## config.mk

```make
export PLATFORM = ihp-sg13g2
export DESIGN_NAME = logic_serial_sequencer_flat
export DESIGN_NICKNAME = d
export VERILOG_FILES = /design/src/rtl/logic_pkg.sv /design/src/rtl/logic_serial_sequencer_if.sv /design/src/rtl/serial_shift_capture.sv /design/src/rtl/logic_serial_sequencer.sv /design/src/flat_wrapper.sv
export SDC_FILE = /design/constraint.sdc
export NUM_CORES = 1
export LEC_CHECK = 0
export BUFFER_PORTS_ARGS = -buffer_cell sg13g2_buf_2
export CORE_UTILIZATION = 55
export CTS_CLUSTER_SIZE = 6
export DETAILED_ROUTE_END_ITERATION = 8
export PLACE_DENSITY = 0.85
export SYNTH_ARGS = -nofsm -noshare
export SYNTH_HDL_FRONTEND = slang
export SYNTH_SLANG_ARGS = --single-unit
```

## constraint.sdc

```tcl
create_clock -name clk -period 1.3 [get_ports clk]
set_input_delay 0.195 -clock clk [delete_from_list [all_inputs] [get_ports clk]]
set_output_delay 0.195 -clock clk [all_outputs]
set_load 0.05 [all_outputs]
```

## src/rtl/logic_pkg.sv

```systemverilog
// Shared definitions for the serial logic-unit sequencer.
//   - Opcode encodings {sel_1,sel_2,sel_3} understood by the 1-bit logic unit.
//   - Sequencer FSM state type.
//   - ref_logic(): word-level behaviour of the logic unit, used as a golden model.
package logic_pkg;

    localparam logic [2:0] OP_NOT  = 3'b000;  // NOT(B), A ignored
    localparam logic [2:0] OP_AND  = 3'b001;
    localparam logic [2:0] OP_NAND = 3'b010;
    localparam logic [2:0] OP_OR   = 3'b011;
    localparam logic [2:0] OP_NOR  = 3'b100;
    localparam logic [2:0] OP_XOR  = 3'b101;
    localparam logic [2:0] OP_RSVD = 3'b110;  // unit returns 0 for every bit
    localparam logic [2:0] OP_XNOR = 3'b111;

    typedef enum logic [1:0] {
        IDLE = 2'd0,
        RUN  = 2'd1,
        DONE = 2'd2
    } state_e;

    // Bitwise result of applying op to a/b, truncated to the low w bits.
    function automatic logic [31:0] ref_logic(input logic [31:0] a,
                                              input logic [31:0] b,
                                              input logic [2:0]  op,
                                              input int unsigned w);
        logic [31:0] r;
        logic [31:0] mask;
        case (op)
            OP_NOT:  r = ~b;
            OP_AND:  r = a & b;
            OP_NAND: r = ~(a & b);
            OP_OR:   r = a | b;
            OP_NOR:  r = ~(a | b);
            OP_XOR:  r = a ^ b;
            OP_XNOR: r = ~(a ^ b);
            default: r = '0;
        endcase
        mask = (w >= 32) ? '1 : ((32'd1 << w) - 32'd1);
        return r & mask;
    endfunction

endpackage

```

## src/rtl/logic_serial_sequencer_if.sv

```systemverilog
// Command and result handshakes of the serial logic-unit sequencer.
//   in_valid/in_ready  : command handshake carrying in_a, in_b (W bits) and in_op (3 bits)
//   out_valid/out_ready: result handshake carrying out_data (W bits) and out_illegal
// Modports: master = upstream/downstream agent, slave = sequencer.
interface logic_serial_sequencer_if #(
    parameter int unsigned W = 8
) ();

    logic         in_valid;
    logic         in_ready;
    logic [W-1:0] in_a;
    logic [W-1:0] in_b;
    logic [2:0]   in_op;
    logic         out_valid;
    logic         out_ready;
    logic [W-1:0] out_data;
    logic         out_illegal;

    modport master (
        output in_valid, in_a, in_b, in_op, out_ready,
        input  in_ready, out_valid, out_data, out_illegal
    );

    modport slave (
        input  in_valid, in_a, in_b, in_op, out_ready,
        output in_ready, out_valid, out_data, out_illegal
    );

endinterface

```

## src/rtl/serial_shift_capture.sv

```systemverilog
// Datapath of the serial sequencer: operand shift registers, bit counter and result capture.
//   load_i     : latch operands/opcode, clear counter and result
//   step_i     : capture lu_s_i into result[cnt], advance operands and counter
//   bit_a_o/bit_b_o : current operand bits (A[cnt], B[cnt])
//   op_o       : latched opcode
//   last_o     : counter is on the final bit (cnt == W-1)
//   result_o   : captured result word
module serial_shift_capture #(
    parameter int unsigned W = 8
) (
    input  logic         clk,
    input  logic         rst_n,
    input  logic         load_i,
    input  logic         step_i,
    input  logic [W-1:0] a_i,
    input  logic [W-1:0] b_i,
    input  logic [2:0]   op_i,
    input  logic         lu_s_i,
    output logic         bit_a_o,
    output logic         bit_b_o,
    output logic [2:0]   op_o,
    output logic         last_o,
    output logic [W-1:0] result_o
);

    localparam int unsigned CntW = $clog2(W);

    logic [W-1:0]    a_q, a_d;
    logic [W-1:0]    b_q, b_d;
    logic [2:0]      op_q, op_d;
    logic [CntW-1:0] cnt_q, cnt_d;
    logic [W-1:0]    result_q, result_d;

    always_comb begin
        a_d      = a_q;
        b_d      = b_q;
        op_d     = op_q;
        cnt_d    = cnt_q;
        result_d = result_q;
        if (load_i) begin
            a_d      = a_i;
            b_d      = b_i;
            op_d     = op_i;
            cnt_d    = '0;
            result_d = '0;
        end else if (step_i) begin
            // Operands shift right so bit 0 always holds A[cnt]/B[cnt].
            a_d              = {1'b0, a_q[W-1:1]};
            b_d              = {1'b0, b_q[W-1:1]};
            result_d[cnt_q]  = lu_s_i;
            cnt_d            = cnt_q + CntW'(1);
        end
    end

    always_ff @(posedge clk) begin
        if (!rst_n) begin
            a_q      <= '0;
            b_q      <= '0;
            op_q     <= '0;
            cnt_q    <= '0;
            result_q <= '0;
        end else begin
            a_q      <= a_d;
            b_q      <= b_d;
            op_q     <= op_d;
            cnt_q    <= cnt_d;
            result_q <= result_d;
        end
    end

    assign bit_a_o  = a_q[0];
    assign bit_b_o  = b_q[0];
    assign op_o     = op_q;
    assign last_o   = (cnt_q == CntW'(W - 1));
    assign result_o = result_q;

endmodule

```

## src/rtl/logic_serial_sequencer.sv

```systemverilog
// Serial front-end for a 1-bit 3-select logic unit. Accepts a W-bit operand pair and opcode,
// feeds the unit one bit per cycle (LSB first) for W cycles, collects its output into a word
// and presents the word downstream.
//   clk, rst_n     : clock, synchronous active-low reset
//   bus (slave)    : command and result handshakes
//   busy           : high in RUN or DONE
//   lu_a/lu_b/lu_sel : drive the external logic unit (zero outside RUN)
//   lu_s           : combinational result from the logic unit
module logic_serial_sequencer
    import logic_pkg::*;
#(
    parameter int unsigned W = 8
) (
    input  logic                           clk,
    input  logic                           rst_n,
    logic_serial_sequencer_if.slave        bus,
    output logic                           busy,
    output logic                           lu_a,
    output logic                           lu_b,
    output logic [2:0]                     lu_sel,
    input  logic                           lu_s
);

    state_e       state_q, state_d;
    logic         load, step, last;
    logic         bit_a, bit_b;
    logic [2:0]   op;
    logic [W-1:0] result;

    serial_shift_capture #(
        .W (W)
    ) u_shift (
        .clk      (clk),
        .rst_n    (rst_n),
        .load_i   (load),
        .step_i   (step),
        .a_i      (bus.in_a),
        .b_i      (bus.in_b),
        .op_i     (bus.in_op),
        .lu_s_i   (lu_s),
        .bit_a_o  (bit_a),
        .bit_b_o  (bit_b),
        .op_o     (op),
        .last_o   (last),
        .result_o (result)
    );

    always_ff @(posedge clk) begin
        if (!rst_n) begin
            state_q <= IDLE;
        end else begin
            state_q <= state_d;
        end
    end

    always_comb begin
        state_d = state_q;
        case (state_q)
            IDLE:    if (bus.in_valid)  state_d = RUN;
            RUN:     if (last)          state_d = DONE;
            DONE:    if (bus.out_ready) state_d = IDLE;
            default: state_d = IDLE;
        endcase
    end

    always_comb begin
        bus.in_ready    = (state_q == IDLE);
        busy            = (state_q != IDLE);
        load            = (state_q == IDLE) && bus.in_valid;
        step            = (state_q == RUN);
        bus.out_valid   = (state_q == DONE);
        // Result outputs are forced to zero unless presenting a completed word.
        bus.out_data    = (state_q == DONE) ? result : '0;
        bus.out_illegal = (state_q == DONE) && (op == OP_RSVD);
        lu_a            = (state_q == RUN) ? bit_a : 1'b0;
        lu_b            = (state_q == RUN) ? bit_b : 1'b0;
        lu_sel          = (state_q == RUN) ? op : 3'b000;
    end

endmodule

```

## src/flat_wrapper.sv

```systemverilog
// flat-port wrapper written by rule: the top's interface ports become plain ports
module logic_serial_sequencer_flat import logic_pkg::*;
#(
    parameter int unsigned W = 8
)
  (clk, rst_n, busy, lu_a, lu_b, lu_sel, lu_s, bus_in_valid, bus_in_a, bus_in_b, bus_in_op, bus_out_ready, bus_in_ready, bus_out_valid, bus_out_data, bus_out_illegal);
  logic_serial_sequencer_if #(.W(W)) bus_i ();
  input  logic clk;
  input  logic rst_n;
  output logic busy;
  output logic lu_a;
  output logic lu_b;
  output logic [2:0] lu_sel;
  input  logic lu_s;
  input wire logic [$bits(bus_i.in_valid)-1:0] bus_in_valid;
  input wire logic [$bits(bus_i.in_a)-1:0] bus_in_a;
  input wire logic [$bits(bus_i.in_b)-1:0] bus_in_b;
  input wire logic [$bits(bus_i.in_op)-1:0] bus_in_op;
  input wire logic [$bits(bus_i.out_ready)-1:0] bus_out_ready;
  output wire logic [$bits(bus_i.in_ready)-1:0] bus_in_ready;
  output wire logic [$bits(bus_i.out_valid)-1:0] bus_out_valid;
  output wire logic [$bits(bus_i.out_data)-1:0] bus_out_data;
  output wire logic [$bits(bus_i.out_illegal)-1:0] bus_out_illegal;
  assign bus_i.in_valid = bus_in_valid;
  assign bus_i.in_a = bus_in_a;
  assign bus_i.in_b = bus_in_b;
  assign bus_i.in_op = bus_in_op;
  assign bus_i.out_ready = bus_out_ready;
  assign bus_in_ready = bus_i.in_ready;
  assign bus_out_valid = bus_i.out_valid;
  assign bus_out_data = bus_i.out_data;
  assign bus_out_illegal = bus_i.out_illegal;
  logic_serial_sequencer #(.W(W)) u_core (.clk(clk), .rst_n(rst_n), .bus(bus_i), .busy(busy), .lu_a(lu_a), .lu_b(lu_b), .lu_sel(lu_sel), .lu_s(lu_s));
endmodule
```

Word level (Yosys, flattened, before mapping) --
Cells that the tools add are included.
Word-level totals: register bits after elaboration 32, bits in latches 0, bits in writable memories 0, bits in read-only memories 0, bits of input ports 24, output and inout port bits 17, word-level logic and storage cells 40, memories kept 0
Operators by class: add/sub/neg operators 1, multipliers 0, div/mod/pow operators 0, $lt $le $gt $ge 2, eq/ne operators 7, shift operators 0, muxes and demuxes 15, bitwise operators 1, reductions and logical operators 8
Operators with widths (number):
- $mux W8 | 5
- $bwmux W8 | 1
- $eq A3 B3 Y1 const B | 2
- $mux W2 | 3
- $ne A2 B2 Y1 const B | 3
- $pmux W2 S3 | 1
- $lt A3 B4 Y1 const B | 1
- $reduce_bool A2 Y1 | 2
- $add A3 B1 Y3 const B | 1
- $demux W1 S3 | 1
- $ge A3 B1 Y1 const B | 1
- $logic_and A1 B1 Y1 | 3
- $mux W1 | 3
- $mux W3 | 1
- $reduce_and A3 Y1 | 1
- $eq A2 B1 Y1 const B | 1
- $eq A2 B2 Y1 const B | 1
- $logic_not A2 Y1 | 1
- $reduce_or A2 Y1 | 1
- $not A1 Y1 | 1

Logic depth before layout (Yosys ltp) --
Gate-level depths: netlist (run 1).
depth in word-level cells 5, depth in mapped cells 7

Hierarchy --
From an unflattened synthesis (run 1), not the netlist that was laid out.
Unflattened totals: cells, all modules 180, area total of the unflattened synthesis 3073.5 µm²
Modules (own cells, without submodules):
- serial_shift_capture | instances 1, cells an instance 149, area each 2694.3 µm², sequential area each 1469.7 µm²
- logic_serial_sequencer | instances 1, cells an instance 31, area each 379.2 µm², sequential area each 98.0 µm²

Worst setup path before layout (run 1) --
Ideal clock, no wire load.
path type register -> output, from register u_core.state_q[0], to output port bus_out_illegal, data arrival time 1.019 ns, path slack 0.086 ns, stages on the path, launching flop included 6, buffers on the path 2, path through dfrbpq_1 buf_4 nor2b_1 buf_2 nand3_1 nor2_1
On the way: longest elaborated chain between the ends 2
RTL lines:
- start: declaration | RTL line logic_serial_sequencer.sv:24 | state_e state_q, state_d;
- start signal: assignment | RTL line logic_serial_sequencer.sv:52 | state_q <= state_d;
- $eq A2 B2 Y1
- named net bus_out_valid | RTL line flat_wrapper.sv:21 | output wire logic [$bits(bus_i.out_valid)-1:0] bus_out_valid;
- $logic_and A1 B1 Y1 | RTL line logic_serial_sequencer.sv:74 | bus.out_illegal = (state_q == DONE) && (op == OP_RSVD);
- end: declaration | RTL line flat_wrapper.sv:23 | output wire logic [$bits(bus_i.out_illegal)-1:0] bus_out_illegal;
The timed path passes the listed nets, and every way through them passes these cells.

Worst setup path after layout (run 1) --
from register u_core.state_q[1], to output port bus_out_illegal
On the way: longest elaborated chain between the ends 2
RTL lines (RTL line):
- $eq A2 B2 Y1 | logic_serial_sequencer.sv:74
- $logic_and A1 B1 Y1 | logic_serial_sequencer.sv:74
No other way between the ends.

==> flow_summary.toml, run 1 <==
[run_status]
outcome = "finished, final reports clean"

[clock_tree]
cts_inserted_buffers = 9
cts_tree = "done"
clk_latency_ns = 0.22
clkTransAtPathRegs_ns = 0.03
clk_path_buf_depth = 2
clock-sinks = 32
cts_hold_buffers = 0
htree_num_levels = 3
cts_root_buffer = "buf_4"

[sta]
slew_headroom_pct = 84.7
fin_crit_ns = 1.20
fin_skew_ns = 0.00563
holdWs_ns = 0.160
max_freq_mhz = 835
worst_pin_slew_ns = 0.383
rsz0062_at_grt = "no"
drv_fanout = 0
setup_ws_ns = 0.103
setup_viol = 0
fin_crit_sh_pct = 92.1
fin_setup_tns_ns = 0
hold_viol_final = 0
slew_viol_final = 0

[power]
pwr-share-clk_pct = 22.6
leakage_nw = 136
p_int_mw = 1.74
p_switching_mw = 0.348
seq_power_share_pct = 67.4
pwr-share-comb_pct = 10.0
max-vdd-ir-drop_mv = 3.63
power_density_nw_per_um2 = 522
sw_frac_of_total_pct = 16.7

[grt]
grt_max_degree = 9
antenna_found_initial = 0
grt_usage_pct = 6.50
gr-total-overflow = 0
grt_pass1_wl_um = 9140
grt_pass1_vias = 1575

[synthesis]
postSynthAreaPerCell_um2 = 16.9
yosysTopAreaCell = "dfrbpq_1"
synth_area_um2 = 3320
synth_ff_type = "dfrbpq_1"
synth_warnings = 1
synth_area_leaders = "dfrbpq_1, mux2_1, a221oi_1, a21oi_1, nor2b_1"
ys_seq_area_share_pct = 47.2
synth_seq_cells = 32
syn_inst = 196
netlist.area_leader.share_pct = 47.2
synth.distinct_cells = 30

[detailed_routing]
ant_nets = 0
drt-initial-drc-count = 76
vias = 1531
totalWireLength_um = 5610
viasPerCell = 5.45
dr.pass1.iters = 4
drc = 0
wl_per_cell_um = 20.0

[worst_setup_path]
path_cells = "nor2b_2, buf_1, nand3_1, nor2_1, buf_2"
crit_required_ns = 1.11
cp-end-kind = "output port"
slowest_stage = "dfrbpq_2"
slowest_delay_ns = 0.22
crit_type = "register to output port"
cp_max_fo = 8
critPathArrivalTime_ns = 1.00
start_kind = "register"

[min_path]
hold_path.class = "primary input to register"

[final_layout]
antenna_cells = 0
finalInstanceArea_um2 = 3990
n_fill_cell = 292
num-nets-final = 307
synthToLayoutAreaGrowth_pct = 20.2
final_layout_size_suffix_gt1_share_pct = 20.6

[die]
fp.dieH_um = 113
start_util_pct = 56.9
core-area_um2 = 5840
die_area_um2 = 12700
rows = 20
io_pins = 41
taps = 0
fp.dieW_um = 113

[run]
drv_cap = 0

[place]
portBuffers = 40
gp_congestion = 0.488
dpl_cell_area_um2 = 3820
dpl.hpwl_um = 4500
place_ws_ns = 0.175
-- layer usage --
metal / global-route usage [%] / vias to the layer above / wire, um
Metal5: 0 / - / 0
Metal4: 0 / 0 / 168
Metal3: 9.87 / 39 / 2400
Metal2: 17.0 / 656 / 3040
Metal1: - / 836 / -
-- cells in the mapped netlist (all sizes together), types with 2 or more instances --
cell type	count
nand4	2
nor2b	14
a21oi	16
nor2	6
and2	11
dfrbpq	32
nand2b	5
xnor2	2
or2	4
a221oi	14
o21ai	12
or3	2
inv	21
buf	15
nand3	6
nor3	3
nand2	8
mux2	18
-- critical path: cells and delay by family, from the launching register on --
kind / cells / cell delay [ns]
flip-flops: 1 / 0.22
buffers and inverters: 2 / 0.25
AND/OR/NAND/NOR: 3 / 0.31
-- layout by cell type, fill, tap and decap left out --
| master | n |
|---|---|
| nand2b_2 | 1 |
| tiehi | 32 |
| or4_1 | 1 |
| nor4_1 | 1 |
| nor2b_2 | 2 |
| mux2_1 | 18 |
| xnor2_1 | 2 |
| nor3_1 | 3 |
| nand4_1 | 2 |
| a21oi_1 | 15 |
| buf_2 | 42 |
| and4_1 | 1 |
| nor2b_1 | 12 |
| buf_1 | 18 |
| a221oi_1 | 14 |
| nand3_1 | 6 |
| or3_1 | 2 |
| nand2_1 | 8 |
| dfrbpq_1 | 31 |
| or2_1 | 4 |
| buf_4 | 9 |
| a21oi_2 | 1 |
| nand3b_1 | 1 |
| inv_1 | 19 |
| nand2b_1 | 4 |
| inv_4 | 2 |
| o21ai_1 | 12 |
| dfrbpq_2 | 1 |
| and2_1 | 11 |
| nor2_1 | 6 |
-- sequential cells by signal, indices dropped and copies added (netlist names) --
register,flops
u_core.state_q,2
u_core.u_shift.a_q,8
u_core.u_shift.b_q,8
u_core.u_shift.cnt_q,3
u_core.u_shift.op_o,3
u_core.u_shift.result_o,8
-- power groups by stage --
stage          clock, mW  sequential [mW]  combinational [mW]
2_1_floorplan          0             1.41               0.165
3_3_place_gp           0             1.42               0.201
3_5_place_dp           0             1.42               0.206
4_1_cts            0.485             1.40               0.207
5_1_grt            0.523             1.41               0.233
6_report           0.470             1.41               0.209
-- cells by family after synthesis --
kind of cell	after synthesis	synth area share [%]
AOI/OAI and AO/OA	42	13.9
xor gates and xnor gates	2	0.874
buffers and inverters	36	9.89
DFF	32	47.2
muxes	18	9.83
other	1	0.218
and+or+nand+nor	65	18.1
-- area by class of cell --
type                            count  area [um2]  share of cell area [%]
Clock buffer                        9         131                    3.27
Inverter                           21         125                    3.14
Multi-Input combinational cell    127        1420                    35.6
Sequential cell                    32        1570                    39.3
Timing Repair Buffer               60         512                    12.8
Tie cell                           32         232                    5.82
-- stage by stage --
step,cells,power [mW],util (%)
5_1_grt,281,2.16,68.3
3_3_place_gp,268,1.62,65.5
2_1_floorplan,227,1.58,-
6_report,281,2.08,68.3
3_5_place_dp,268,1.62,65.5
4_1_cts,277,2.10,67.8
-- repair_timing --
| item | 4_1_cts | 5_1_grt |
|---|---|---|
| pin swaps | 0 | 0 |
| setup endpoints to repair | 6 | 8 |
| setup buffers | 0 | 4 |
| resized for setup | 1 | 2 |
| cloned | 0 | 0 |
-- path summary, 6_finish.rpt --
check	startpoint	endpoint	slack [ns]	cells after the start
max	u_core.state_q[1]$_SDFFE_PN0P_	bus_out_illegal	0.10	5
max reg2reg	u_core.state_q[0]$_SDFFE_PN0P_	u_core.u_shift.result_o[2]$_SDFFE_PP0P_	0.17	5
min reg2reg	u_core.u_shift.a_q[0]$_SDFFE_PN0P_	u_core.u_shift.a_q[0]$_SDFFE_PN0P_	0.31	2
min	bus_in_a[7]	u_core.u_shift.a_q[7]$_SDFFE_PN0P_	0.16	3
(Power assumes the default switching activity.)
==> run 2, diff against run 1 <==
- CORE_UTILIZATION: 55 -> 59
- PLACE_DENSITY: 0.85 -> 0.9
- clock period: 1.3 -> 1.4 ns (I/O delays scaled with it)
==> run 2 against run 1 <==
Final area is 0.50% lower. Utilization is 6.0 points higher. Critical endpoint is now bus_out_data[2]. Cell count is 0.71% lower. Largest power group unchanged. Worst setup slack better by 0.042 ns. Die area is 4.7% lower.
==> flow_summary.toml, run 2 (synthesis gave the netlist of run 1 again) <==
[final_layout]
final_cell_mix = "buf_2, dfrbpq_1, tiehi"
synthToLayoutAreaGrowth_pct = 19.6
final_common_cell = "buf_2"
n_fill_cell = 259
stdcell_count = 279
num-nets-final = 305
final_layout_size_suffix_gt1_share_pct = 20.1
antenna_cells = 0

[clock_tree]
cts_hold_buffers = 0
clk_latency_ns = 0.22
ctsResizeCount = 0
htree_num_levels = 3
clkTransAtPathRegs_ns = 0.04
clk_path_buf_depth = 2
cts_tree = "done"
cts_setup_buffers = 0
clock-sinks = 32
cts_root_buffer = "buf_4"
cts_inserted_buffers = 9

[worst_setup_path]
slowest_delay_ns = 0.22
cp-end-kind = "output port"
cpMostUsedCell = "buf_2"
cp_num_buf_inv = 2
start_kind = "register"
path_cells = "nor2b_1, buf_2, and2_1, buf_2"
cp_max_fo = 8
critPathTopFamily = "buffers and inverters"
critPathArrivalTime_ns = 1.05
crit_required_ns = 1.19
crit_type = "register to output port"
slowest_stage = "dfrbpq_1"

[detailed_routing]
totalWireLength_um = 5780
viasPerCell = 5.56
vias = 1550
wl_metal2_um = 3030
drc = 0
dr.pass1.iters = 4
ant_nets = 0
wl_per_cell_um = 20.7
metal4_wirelength_um = 250
drt-initial-drc-count = 86
route.metal3.wl_um = 2500

[sta]
setup_viol = 0
max_freq_mhz = 797
hold_viol_final = 0
worst_pin_slew_ns = 0.269
rsz0062_at_grt = "no"
drv_fanout = 0
fin_crit_sh_pct = 89.6
fin_skew_ns = 0.00393
slew_viol_final = 0
holdWs_ns = 0.174
slew_headroom_pct = 89.3
fin_setup_tns_ns = 0
setup_ws_ns = 0.145
fin_crit_ns = 1.26

[run_status]
outcome = "finished, final reports clean"

[die]
die_area_um2 = 12100
io_pins = 41
core-area_um2 = 5340
start_util_pct = 62.2
taps = 0
fp.dieW_um = 110
fp.dieH_um = 110
rows = 19

[grt]
grt_usage_pct = 7.27
gr-total-overflow = 0
grt_pass1_vias = 1609
antenna_found_initial = 0
grt_max_degree = 9
grt_pass1_wl_um = 9630

[place]
placedCellCount = 270
gp_congestion = 0.493
place_ws_ns = 0.281
portBuffers = 40
dpl.hpwl_um = 4540

[power]
seq_power_share_pct = 67.5
sw_frac_of_total_pct = 16.7
leakage_nw = 104
max-vdd-ir-drop_mv = 6.41
pwr-share-comb_pct = 10.1
pwr-share-clk_pct = 22.5
p_switching_mw = 0.322
power_density_nw_per_um2 = 487
p_int_mw = 1.61

[min_path]
hold_path.class = "primary input to register"

[run]
drv_cap = 0
## run 2: cell types whose count changed in the layout (fill, tap and decap cells not counted), sizes merged
cell  previous run  this run
buf             69        67
## run 2: routing by layer
metal,part of all wire (%),track usage [%],up-vias
Metal4,4.3,0,0
Metal1,-,-,832
Metal2,52,19.3,671
Metal5,0,0,-
Metal3,43,10.9,47
## run 2: final timing paths
| kind | endpoint | cells past startpoint | startpoint | slack, ns |
|---|---|---|---|---|
| worst max register to register | u_core.u_shift.result_o[2]$_SDFFE_PP0P_ | 6 | u_core.state_q[1]$_SDFFE_PN0P_ | 0.27 |
| worst min-delay path | u_core.u_shift.b_q[7]$_SDFFE_PN0P_ | 3 | bus_in_b[7] | 0.17 |
| worst max-delay path | bus_out_data[2] | 4 | u_core.state_q[0]$_SDFFE_PN0P_ | 0.14 |
| worst min register to register | u_core.u_shift.a_q[4]$_SDFFE_PN0P_ | 2 | u_core.u_shift.a_q[4]$_SDFFE_PN0P_ | 0.31 |
## run 2: cell type report
cell class / instances / area [um2] / area share, %
Inverter: 21 / 125 / 3.15
Sequential cell: 32 / 1570 / 39.5
Timing Repair Buffer: 58 / 497 / 12.5
Multi-Input combinational cell: 127 / 1420 / 35.7
Clock buffer: 9 / 131 / 3.29
Tie cell: 32 / 232 / 5.85
## run 2: power by group through the flow
stage / clock network [mW] / logic, mW / registers (mW)
6_report: 0.434 / 0.195 / 1.30
5_1_grt: 0.491 / 0.217 / 1.31
4_1_cts: 0.448 / 0.194 / 1.30
3_5_place_dp: 0 / 0.193 / 1.32
3_3_place_gp: 0 / 0.188 / 1.32
2_1_floorplan: 0 / 0.154 / 1.31
## run 2: per-stage QoR
step	utilization (%)	cell area (um2)	power (mW)
floorplan	-	3550	1.47
global placement	71.9	3840	1.50
detailed placement	71.9	3840	1.51
CTS	74.3	3970	1.95
global route	74.3	3970	2.01
finish	74.3	3970	1.93
## run 2: tightest hold or removal path, stage by stage
cell and delay [ns]:
buf_2 0.06, nand3_1 0.04, a21oi_1 0.05
==> run 3, diff against run 2 <==
- CORE_MARGIN: unset -> 25
- CORE_UTILIZATION: 59 -> 60
- CTS_BUF_LIST: unset -> sg13g2_buf_4 sg13g2_buf_8
- PLACE_DENSITY: 0.9 -> 0.91
==> run 3 against run 2 <==
Final area about the same. Combinational power about the same. First-iteration DRC count increased by 4.7%. Clock skew decreased by 0.00090 ns. Sequential cell count unchanged. Largest power group unchanged. Clock-buffer cell count unchanged. Clock power about the same. Routed wire length increased by 10%. Register-to-register slack got worse by 0.03 ns. Worst hold slack got worse by 0.0051 ns. Utilization increased by 0.52 points.
==> flow_summary.toml, run 3 (synthesis gave the netlist of run 1 again) <==
[power]
fin_total_pwr_mw = 1.94
power_density_nw_per_um2 = 487
max-vdd-ir-drop_mv = 4.30
leakage_nw = 102

[worst_setup_path]
critPathTopFamily = "buffers and inverters"
slowest_stage = "dfrbpq_1"
critPathArrivalTime_ns = 1.05
start_kind = "register"
slowest_delay_ns = 0.24
startpoint = "u_core.state_q[0]$_SDFFE_PN0P_"
path_cells = "buf_1, or2_2, inv_4, buf_2"
crit_required_ns = 1.19
r2r_start = "u_core.state_q[0]$_SDFFE_PN0P_"
cp_num_buf_inv = 3
crit_type = "register to output port"
cp-end-kind = "output port"
cp_max_fo = 8

[run]
drv_cap = 0

[final_layout]
synthToLayoutAreaGrowth_pct = 19.6
antenna_cells = 0
num-nets-final = 305
finalInstanceArea_um2 = 3970
final_cell_mix = "buf_2, dfrbpq_1, tiehi"
final_layout_size_suffix_gt1_share_pct = 20.1
stdcell_count = 279
utilization_pct = 74.8
final_common_cell = "buf_2"

[min_path]
hold_path.class = "primary input to register"
worstHoldStart = "bus_in_op[1]"

[sta]
hold_viol_final = 0
setup_ws_ns = 0.136
fin_crit_ns = 1.26
worst_pin_slew_ns = 0.245
drv_fanout = 0
slew_viol_final = 0
fin_skew_ns = 0.00303
max_freq_mhz = 791
slew_headroom_pct = 90.2
fin_setup_tns_ns = 0
fin_crit_sh_pct = 90.3
rsz0062_at_grt = "no"
setup_viol = 0
holdWs_ns = 0.169

[place]
gp_congestion = 0.512
portBuffers = 40
dpl_cell_area_um2 = 3840
place_ws_ns = 0.239
dpl.hpwl_um = 5210
placedCellCount = 270

[detailed_routing]
drc = 0
drt-initial-drc-count = 90
totalWireLength_um = 6360
ant_nets = 0
vias = 1565
viasPerCell = 5.61
dr.pass1.iters = 4
wl_per_cell_um = 22.8

[die]
start_util_pct = 62.6
taps = 0
fp.dieH_um = 124
fp.dieW_um = 124
rows = 19
io_pins = 41
die_area_um2 = 15500
core-area_um2 = 5310

[clock_tree]
cts_inserted_buffers = 9
clk_path_buf_depth = 2
htree_num_levels = 3
clock-sinks = 32
cts_tree = "done"
clkTransAtPathRegs_ns = 0.03
cts_root_buffer = "buf_4"
clk_latency_ns = 0.22

[grt]
grt_pass1_wl_um = 10100
gr-total-overflow = 0
grt_max_degree = 9
grt_usage_pct = 5.89
antenna_found_initial = 0
grt_pass1_vias = 1592

[run_status]
outcome = "finished, final reports clean"
## run 3: cell types whose count changed in the layout (fill, tap and decap cells not counted)
cell | before | now
nor2b_2 | 1 | 2
buf_1 | 16 | 18
or2_2 | 0 | 1
nor2b_1 | 13 | 12
or2_1 | 4 | 3
buf_2 | 42 | 40
## run 3: worst paths after layout
| kind | to | slack (ns) | cells after the start |
|---|---|---|---|
| worst min register to register | u_core.u_shift.b_q[7]$_SDFFE_PN0P_ | 0.31 | 2 |
| worst max register to register | u_core.u_shift.result_o[6]$_SDFFE_PP0P_ | 0.24 | 6 |
| worst min-delay path | u_core.u_shift.op_o[1]$_SDFFE_PN0P_ | 0.17 | 3 |
| worst max-delay path | bus_in_ready | 0.14 | 4 |
## run 3: worst reg2reg max path, stage by stage, from the launching register on
cell and delay (ns):
dfrbpq_1 0.23, buf_1 0.17, or2_2 0.22, inv_4 0.07
buf_1 0.14, a21oi_1 0.09, mux2_1 0.13
## run 3: final cells by class
| type | count | area [um2] |
|---|---|---|
| Clock buffer | 9 | 131 |
| Tie cell | 32 | 232 |
| Inverter | 21 | 125 |
| Timing Repair Buffer | 58 | 494 |
| Multi-Input combinational cell | 127 | 1420 |
| Fill cell | 259 | 1340 |
| Sequential cell | 32 | 1570 |
## run 3: power by group
group / internal [mW] / switching (mW)
Sequential: 1.29 / 0.0128
Combinational: 0.0856 / 0.112
Clock: 0.234 / 0.199
## run 3: what timing repair did
item / in CTS / in global routing
setup buffers: 0 / 0
hold buffers: 0 / 0
endpoints found under the setup margin: 0 / 8
resized for setup: 0 / 2
## run 3: metal layers
layer   track usage, %  wire length, um  up-vias
Metal4          0.0894              156        0
Metal2            15.8             3590      698
Metal5               0                0        -
Metal1               -                -      834
Metal3            8.53             2610       33
